==> config.mk <==
export PLATFORM = asap7
export DESIGN_NAME = pixel_block_feeder
export DESIGN_NICKNAME = d
export VERILOG_FILES = /design/src/rtl/pixel_block_feeder.sv
export SDC_FILE = /design/constraint.sdc
export NUM_CORES = 1
export LEC_CHECK = 0
export BUFFER_PORTS_ARGS = -buffer_cell BUFx2_ASAP7_75t_R
export CAP_MARGIN = 20
export CORE_MARGIN = 0.5
export CORE_UTILIZATION = 28
export CORNER = BC
export CTS_BUF_LIST = BUFx8_ASAP7_75t_R
export CTS_CLUSTER_SIZE = 8
export DETAILED_ROUTE_END_ITERATION = 8
export SYNTH_ARGS = -nofsm -noshare
export SYNTH_HDL_FRONTEND = slang
export SYNTH_SLANG_ARGS = --single-unit
==> constraint.sdc <==
# times in ps, capacitances in fF
create_clock -name clk -period 335 [get_ports clk]
set_input_delay 50.25 -clock clk [delete_from_list [all_inputs] [get_ports clk]]
set_output_delay 50.25 -clock clk [all_outputs]
set_load 2 [all_outputs]
==> src/rtl/pixel_block_feeder.sv <==
// pixel_block_feeder
//   Collects a raster stream of unsigned pixels into 8x8 blocks held in a
//   two-bank (ping-pong) buffer, then streams each full block out as
//   level-shifted (pixel - 128) two's-complement words for the converter.
//   Optional macro PIXEL_FEEDER_TRANSPOSE_EN: read each block column-major
//   (transposed) instead of raster order.
module pixel_block_feeder #(
    parameter int PIX_W    = 8,
    parameter int OUT_W    = 25,
    parameter int BLK_LOG2 = 3
) (
    input  logic             clk,
    input  logic             rst,
    input  logic             in_valid,
    output logic             in_ready,
    input  logic [PIX_W-1:0] in_pixel,
    output logic             out_valid,
    input  logic             out_ready,
    output logic [OUT_W-1:0] out_data,
    output logic             out_last
);

    localparam int CNT_W = 2 * BLK_LOG2;
    localparam int DEPTH = 1 << CNT_W;
    localparam logic [CNT_W-1:0] CNT_MAX  = {CNT_W{1'b1}};
    localparam logic [CNT_W-1:0] CNT_ZERO = {CNT_W{1'b0}};
    localparam logic [CNT_W-1:0] CNT_ONE  = {{(CNT_W-1){1'b0}}, 1'b1};

    localparam logic [0:0] ST_IDLE   = 1'b0;
    localparam logic [0:0] ST_STREAM = 1'b1;

    // Bank index is the MSB of the address; the block offset fills the rest.
    logic [PIX_W-1:0] mem_r [0:2*DEPTH-1];

    logic [1:0]       full_r;
    logic             wr_bank_r;
    logic             rd_bank_r;
    logic [CNT_W-1:0] wr_cnt_r;
    logic [CNT_W-1:0] rd_cnt_r;
    logic [0:0]       state_r;
    logic             out_valid_r;
    logic             out_last_r;
    logic [OUT_W-1:0] out_data_r;

    logic             in_ready_s;
    logic             in_acc_s;
    logic             out_acc_s;
    logic             wr_done_s;
    logic             rd_release_s;
    logic             load_s;
    logic             load_bank_s;
    logic [CNT_W-1:0] rd_cnt_nxt_s;
    logic             rd_bank_nxt_s;
    logic [0:0]       state_nxt_s;
    logic             out_valid_nxt_s;
    logic             out_last_nxt_s;
    logic [OUT_W-1:0] out_data_nxt_s;
    logic [PIX_W-1:0] load_pix_s;
    logic [1:0]       full_set_s;
    logic [1:0]       full_clr_s;

    // Map the read sequence number to a storage offset within the block.
    function automatic logic [CNT_W-1:0] rd_addr_f(input logic [CNT_W-1:0] idx);
`ifdef PIXEL_FEEDER_TRANSPOSE_EN
        return {idx[BLK_LOG2-1:0], idx[CNT_W-1:BLK_LOG2]};
`else
        return idx;
`endif
    endfunction

    // Subtract the mid-scale offset and sign-extend to the converter width.
    function automatic logic [OUT_W-1:0] level_shift_f(input logic [PIX_W-1:0] pix);
        logic [PIX_W:0] diff;
        diff = {1'b0, pix} - {2'b01, {(PIX_W-1){1'b0}}};
        return {{(OUT_W-PIX_W-1){diff[PIX_W]}}, diff};
    endfunction

    assign in_ready_s = !rst && !full_r[wr_bank_r];
    assign in_acc_s   = in_valid && in_ready_s;
    assign out_acc_s  = out_valid_r && out_ready;
    assign wr_done_s  = in_acc_s && (wr_cnt_r == CNT_MAX);

    assign in_ready  = in_ready_s;
    assign out_valid = out_valid_r;
    assign out_data  = out_data_r;
    assign out_last  = out_last_r;

    // Read FSM next-state: decide what (if anything) loads into the output register.
    always_comb begin
        state_nxt_s     = state_r;
        rd_cnt_nxt_s    = rd_cnt_r;
        rd_bank_nxt_s   = rd_bank_r;
        out_valid_nxt_s = out_valid_r;
        load_s          = 1'b0;
        load_bank_s     = rd_bank_r;
        rd_release_s    = 1'b0;
        case (state_r)
            ST_IDLE: begin
                if (full_r[rd_bank_r]) begin
                    load_s          = 1'b1;
                    rd_cnt_nxt_s    = CNT_ZERO;
                    out_valid_nxt_s = 1'b1;
                    state_nxt_s     = ST_STREAM;
                end else begin
                    out_valid_nxt_s = 1'b0;
                end
            end
            ST_STREAM: begin
                if (out_acc_s) begin
                    if (rd_cnt_r != CNT_MAX) begin
                        load_s       = 1'b1;
                        rd_cnt_nxt_s = rd_cnt_r + CNT_ONE;
                    end else begin
                        // Block finished: hand the bank back to the writer.
                        rd_release_s  = 1'b1;
                        rd_bank_nxt_s = !rd_bank_r;
                        rd_cnt_nxt_s  = CNT_ZERO;
                        if (full_r[!rd_bank_r]) begin
                            load_s      = 1'b1;
                            load_bank_s = !rd_bank_r;
                        end else begin
                            out_valid_nxt_s = 1'b0;
                            state_nxt_s     = ST_IDLE;
                        end
                    end
                end else begin
                    state_nxt_s = ST_STREAM;
                end
            end
            default: begin
                out_valid_nxt_s = 1'b0;
                state_nxt_s     = ST_IDLE;
            end
        endcase
    end

    assign load_pix_s = mem_r[{load_bank_s, rd_addr_f(rd_cnt_nxt_s)}];

    // Output register next values: reload on load, clear when going idle, else hold.
    always_comb begin
        out_data_nxt_s = out_data_r;
        out_last_nxt_s = out_last_r;
        if (load_s) begin
            out_data_nxt_s = level_shift_f(load_pix_s);
            out_last_nxt_s = (rd_cnt_nxt_s == CNT_MAX);
        end else if (!out_valid_nxt_s) begin
            out_last_nxt_s = 1'b0;
        end else begin
            out_last_nxt_s = out_last_r;
        end
    end

    // Full flags: writer sets its bank, reader clears its bank; never the same bank.
    assign full_set_s = wr_done_s    ? (2'b01 << wr_bank_r) : 2'b00;
    assign full_clr_s = rd_release_s ? (2'b01 << rd_bank_r) : 2'b00;

    // Pixel storage; contents need no reset.
    always_ff @(posedge clk) begin
        if (in_acc_s) begin
            mem_r[{wr_bank_r, wr_cnt_r}] <= in_pixel;
        end
    end

    // Control and output state registers with synchronous reset.
    always_ff @(posedge clk) begin
        if (rst) begin
            full_r      <= 2'b00;
            wr_bank_r   <= 1'b0;
            rd_bank_r   <= 1'b0;
            wr_cnt_r    <= CNT_ZERO;
            rd_cnt_r    <= CNT_ZERO;
            state_r     <= ST_IDLE;
            out_valid_r <= 1'b0;
            out_last_r  <= 1'b0;
            out_data_r  <= {OUT_W{1'b0}};
        end else begin
            full_r      <= (full_r | full_set_s) & ~full_clr_s;
            rd_bank_r   <= rd_bank_nxt_s;
            rd_cnt_r    <= rd_cnt_nxt_s;
            state_r     <= state_nxt_s;
            out_valid_r <= out_valid_nxt_s;
            out_last_r  <= out_last_nxt_s;
            out_data_r  <= out_data_nxt_s;
            if (in_acc_s) begin
                wr_cnt_r <= wr_cnt_r + CNT_ONE;
                if (wr_cnt_r == CNT_MAX) begin
                    wr_bank_r <= !wr_bank_r;
                end
            end
        end
    end

endmodule

Word-level counts from Yosys, hierarchy flattened
Memory sizes are Yosys's and may differ from the RTL's.
Cells that the tools add are included.
W data, S select, Z words.
{"block": "classes", "add_sub_neg": 3, "order_cmp": 3, "shift": 2, "n_bitwise": 5, "eq_ne": 4, "n_mux": 34, "n_reduce_logical": 10}
{"operator": "$mux W1", "n": 25}
{"operator": "$mux W6", "n": 3}
{"operator": "$add A6 B1 Y6 const B", "n": 2}
{"operator": "$eq A6 B6 Y1 const B", "n": 2}
{"operator": "$pmux W6 S2", "n": 1}
{"operator": "$sub A8 B8 Y9 const B", "n": 1}
{"operator": "$lt A1 B2 Y1 const B", "n": 3}
{"operator": "$ne A6 B6 Y1 const B", "n": 1}
{"operator": "$pmux W1 S2", "n": 3}
{"operator": "$logic_and A1 B1 Y1", "n": 4}
{"operator": "$logic_not A1 Y1", "n": 4}
{"operator": "$mux W2", "n": 2}
{"operator": "$shl A1 B1 Y2 const A", "n": 2}
{"operator": "$reduce_and A3 Y1", "n": 1}
{"operator": "$and A2 B2 Y2", "n": 1}
{"operator": "$ne A2 B2 Y1 const B", "n": 1}
{"operator": "$not A1 Y1", "n": 2}
{"operator": "$not A2 Y2", "n": 1}
{"operator": "$or A2 B2 Y2", "n": 1}
{"operator": "$reduce_and A2 Y1", "n": 1}
{"block": "word_totals", "out_inout_bits": 28, "inputBits": 12, "ram_bits": 1024, "memories": 1, "elab_cells": 71, "register_bits": 28}
{"memory": "mem_r", "depth": 128, "word_bits": 8, "rd": 1, "rd_clocked_by_memory_dff": 0, "wr": 1, "line": "33", "source": "logic [PIX_W-1:0] mem_r [0:2*DEPTH-1];"}

Depth between registers and ports, before layout
{"block": "depth", "word_depth": 9, "ltp_mapped": 14, "depth_no_buf": 9}

Least setup slack after synthesis
Ideal clock, no wire load.
{"block": "synth_timing", "kind": "input -> register", "startpoint": "in out_ready", "endpoint": "reg out_data_r[0] (netlist: out_data[0])", "setup_slack_ps": 17.2, "stages": 12, "path_buffers": 3, "setup_ps": 15.4, "required_time_ps": 319.6, "arrival_ps": 302.4, "cell_sequence": "BUFx3 > INVx2 > OR3x1 > BUFx2 > BUFx2 > OA211x2 > AO221x1 > OA211x2 > OR4x1 > AO211x2 > OA211x2 > AOI21x1"}
{"block": "synth_via", "elab_chain_len": 5, "word_cells_on_any_way": 9, "classes_between": "add/sub: 1; mux: 6; reduce/logical: 1; memory: 1"}
{"element": "start: declaration", "line": "18", "source": "input logic out_ready,"}
{"element": "$logic_and A1 B1 Y1 (*)", "line": "80", "source": "assign out_acc_s = out_valid_r && out_ready;"}
{"element": "$mux W6 or $mux W1 (tied branches)", "line": "109", "source": "if (out_acc_s) begin"}
{"element": "$pmux W6 S2 or $mux W1 (tied branches)", "line": "97", "source": "case (state_r)"}
{"element": "$mem_v2 Z128 W8"}
{"element": "$sub A8 B8 Y9", "line": "74", "source": "diff = {1'b0, pix} - {2'b01, {(PIX_W-1){1'b0}}};"}
{"element": "end signal: assignment", "line": "175", "source": "out_data_r <= {OUT_W{1'b0}};"}
{"element": "end signal: assignment", "line": "183", "source": "out_data_r <= out_data_nxt_s;"}
{"element": "end: declaration", "line": "43", "source": "logic [OUT_W-1:0] out_data_r;"}
Mark *: on every way between the ends. The rest lies on a longest branch, timed or not.
A chain may end at the register's enable or synchronous reset.

Final worst setup path
{"block": "layout_timing", "startpoint": "reg state_r", "endpoint": "reg out_data_r[7] (netlist: out_data[7])"}
{"block": "layout_via", "elab_chain_len": 4, "word_cells_on_any_way": 6, "classes_between": "add/sub: 1; mux: 3; bitwise: 1; memory: 1"}
{"element": "start: declaration", "line": "40", "source": "logic [0:0] state_r;"}
{"element": "start signal: assignment", "line": "180", "source": "state_r <= state_nxt_s;"}
{"element": "$not A1 Y1"}
{"element": "$pmux W6 S2", "line": "97"}
{"element": "$mem_v2 Z128 W8"}
{"element": "$sub A8 B8 Y9", "line": "74"}
Parallel ways exist; a longest one is shown, timed or not.

==> out/metrics.cfg <==
[status]
status=finished with violations
violations=negative setup slack

[detailed_routing]
num_vias=50100
drt-m2-wl_um=7560
totalWireLength_um=18500
remaining_drc_errors=0
wl_m4_um=1920
drt_iter0_markers=1172
viasPerCell=8.40
wl_per_cell_um=3.11
antenna_left=0
drt-pass1-iter-count=6
route.m3.wl_um=8680

[setup_path]
crit_start=state_r
required_ps=416
r2r_slack_ps=-11
critPathArrivalTime_ps=426
cp-start-kind=flop
crit_path_max_fanout=32
endpoint_kind=flop
reg2reg_to=out_data[7]
r2r-start=state_r
path_class=reg2reg
reg2reg_depth=14

[cells_and_area]
area_growth_pct=5.48
fin_nets=5397
fillers=10800
n_antenna_cell=0
regArea_um2=307
multi_input_area_um2=357
final_cells=5961
layout-drive-gt1-share=0.236

[die]
boundaryPins=40
core_area_um2=2530
dieArea_um2=2640
start_util=0.281
die_x_um=51.4
die_y_um=51.4
rows=186

[placed_design]
portBuffers=39
placed_cells_incl_taps=5764
hpwl_um=12100
globalplace.congestion=0.589

[cts]
insertion_delay_ps=86
cts_tree=done
clockRootBuffer=BUFx8
cts_buffer_depth=3
clock-sinks=1051
htree_levels=4
cts.reportedPaths.clkPinSlew_ps=12
cts_buffers=149

[logic_synthesis]
yosys.area_share.simple=0.223
async_flop_share=0
avgSynthCellArea_um2=0.130
synth_fp_nets=5491
synth_ff_type=DFFHQNx1
synth_xor_area_frac=0.000903
netlist_area_um2=711
ys_seq_area_frac=0.431
synth_adder_area_share=0
yosysUniqueCellTypes=40
synth_comb_area_leader=compound AO/OA/AOI/OAI gates
synth-compound-area-share=0.278
ys_warn_count=1
syn_inst=5479
synth_seq_cells=1051

[sta]
max_freq_ghz=2.89
drv_slew=0
fin_ws_ps=-10.7
slew_headroom=0.320
finalCritPeriodShare=1.03
rsz0062_at_grt=true
setup_violations=8
skew_ps=7.35
fin_tns_setup_ps=-40.4
hold_viol=0
period_needed_ps=346
worst_pin_slew_ps=218

[global_routing]
grt.overflow.total=0
grt_pass1_wl_um=26500
grt_usage=0.0812
grt_max_degree=44
grt_pass1_vias=42700

[worst_hold_path]
hold_end=state_r
min_from=rst
worst_hold_path_type=in2reg
hold-path-cell-count=4

[power]
peakVddDrop_mv=3.93
power_leakage_uw=0.527
power_density_nw_per_um2=11900

[flow_run]
cap_violations=0

-- placed cells by master (no fill, tap or decap), types with 6 or more instances in the layout --
master | synthesis | routed
INVx1 | 31 | 35
OR3x1 | 54 | 52
OA211x2 | 175 | 175
AO31x2 | 6 | 6
AO221x1 | 135 | 135
AOI22x1 | 6 | 6
OR2x2 | 10 | 9
BUFx4f | 2 | 7
BUFx12f | 0 | 10
NOR2x1 | 1073 | 1072
OA33x2 | 30 | 30
DFFHQNx1 | 1051 | 1049
AO21x1 | 1463 | 1462
AO32x1 | 25 | 22
BUFx8 | 0 | 150
AO22x1 | 10 | 10
OA21x2 | 22 | 22
BUFx6f | 6 | 87
OR4x1 | 79 | 77
AO211x2 | 12 | 12
BUFx3 | 19 | 235
NAND2x1 | 20 | 20
BUFx2 | 598 | 37
AND4x1 | 27 | 27
AND3x1 | 129 | 125
OA22x2 | 50 | 50
AND2x2 | 393 | 393
OAI22x1 | 12 | 12
AOI21x1 | 15 | 15
-- flip-flops by register name, indices dropped and copies added, names as in the netlist --
register and count:
out_valid 1, wr_bank_r 1, wr_cnt_r 6, state_r 1, out_data 8, out_last 1, full_r 2, rd_cnt_r 6
mem_r 1024, rd_bank_r 1
-- worst max-delay path, cell delays in order, from the launching register on --
cell and delay [ps]:
DFFHQNx2 45, BUFx6f 17, INVx4 5, AOI211x1 20, BUFx6f 21, OAI21x1 14
BUFx6f 20, BUFx6f 18, BUFx12f 28, OR4x1 27, AND3x1 13, AO22x1 23
OA211x2 25, OR4x1 23, OA21x2 17
-- worst max-delay path by stage --
stage,to
after global routing,out_data[7]
after detailed placement,out_data[3]
after CTS,out_data[4]
final,out_data[7]
after global placement,out_data[7]
after floorplan,out_data[0]
-- metal layers --
layer | global-route usage | up-vias | part of all wire
M1 | - | 18700 | -
M2 | 0.200 | 28100 | 0.41
M3 | 0.158 | 2977 | 0.47
M4 | 0.0231 | 342 | 0.10
M5 | 0.0141 | 12 | 0.019
M6 | 0 | 0 | 0.00070
M7 | 0 | - | 0
-- metrics by stage --
step	hold WS (ps)	utilization	power, uW	setup WS, ps	instance area, um^2
2_1_floorplan	44.0	-	5250	17.2	711
3_3_place_gp	48.2	0.283	5310	-16.6	716
3_5_place_dp	48.1	0.283	5310	-14.7	716
4_1_cts	0.213	0.295	8980	0.416	745
5_1_grt	6.54	0.297	9150	-12.4	750
6_report	13.6	0.297	8950	-10.7	750
-- cells by family (layout without fill, tap and decap cells) --
| group | after synthesis | after routing |
|---|---|---|
| simple gates | 1792 | 1793 |
| compound gates | 1974 | 1974 |
| flops | 1051 | 1051 |
| buf+inv | 658 | 579 |
| xor+xnor | 4 | 4 |
-- cells in the mapped netlist, types with 6 or more instances --
cell type / instances / area (um^2)
AOI21x1: 15 / 1.75
INVx1: 31 / 1.36
BUFx6f: 6 / 0.875
OR2x2: 10 / 0.875
NOR2x1: 1073 / 93.9
OA33x2: 30 / 4.37
OA22x2: 50 / 7.29
OR3x1: 54 / 4.72
DFFHQNx1: 1051 / 306
BUFx3: 19 / 1.66
AND2x2: 393 / 34.4
OR4x1: 79 / 8.06
AO21x1: 1463 / 128
AND4x1: 27 / 2.76
NAND2x1: 20 / 1.75
BUFx2: 598 / 43.6
AO32x1: 25 / 2.92
AND3x1: 129 / 11.3
AOI22x1: 6 / 0.875
AO31x2: 6 / 1.40
AO22x1: 10 / 1.31
OA21x2: 22 / 2.25
AO221x1: 135 / 19.7
AO211x2: 12 / 2.80
OA211x2: 175 / 20.4
OAI22x1: 12 / 1.75
-- area by class of cell --
class                           instances  area share
Timing Repair Buffer                  379      0.0534
Clock inverter                         17     0.00282
Clock buffer                          150      0.0350
Sequential cell                      1051       0.409
Tap cell                              560      0.0218
Inverter                               33     0.00204
Multi-Input combinational cell       3771       0.476
-- report_power, final --
group | internal (uW) | total (uW) | switching (uW)
Combinational | 135 | 312 | 176
Sequential | 4820 | 4860 | 38.8
Clock | 2040 | 3780 | 1740
Total | 7000 | 8950 | 1950
-- what timing repair did --
action / CTS / global route
resized for setup: 3 / 53
pin swaps: 2 / 25
cloned: 0 / 4
setup buffers: 2 / 19
setup endpoints to repair: 8 / 8
hold endpoints to repair: 33 / 0
hold buffers: 5 / 0
Power figures use the tool's default switching activity.
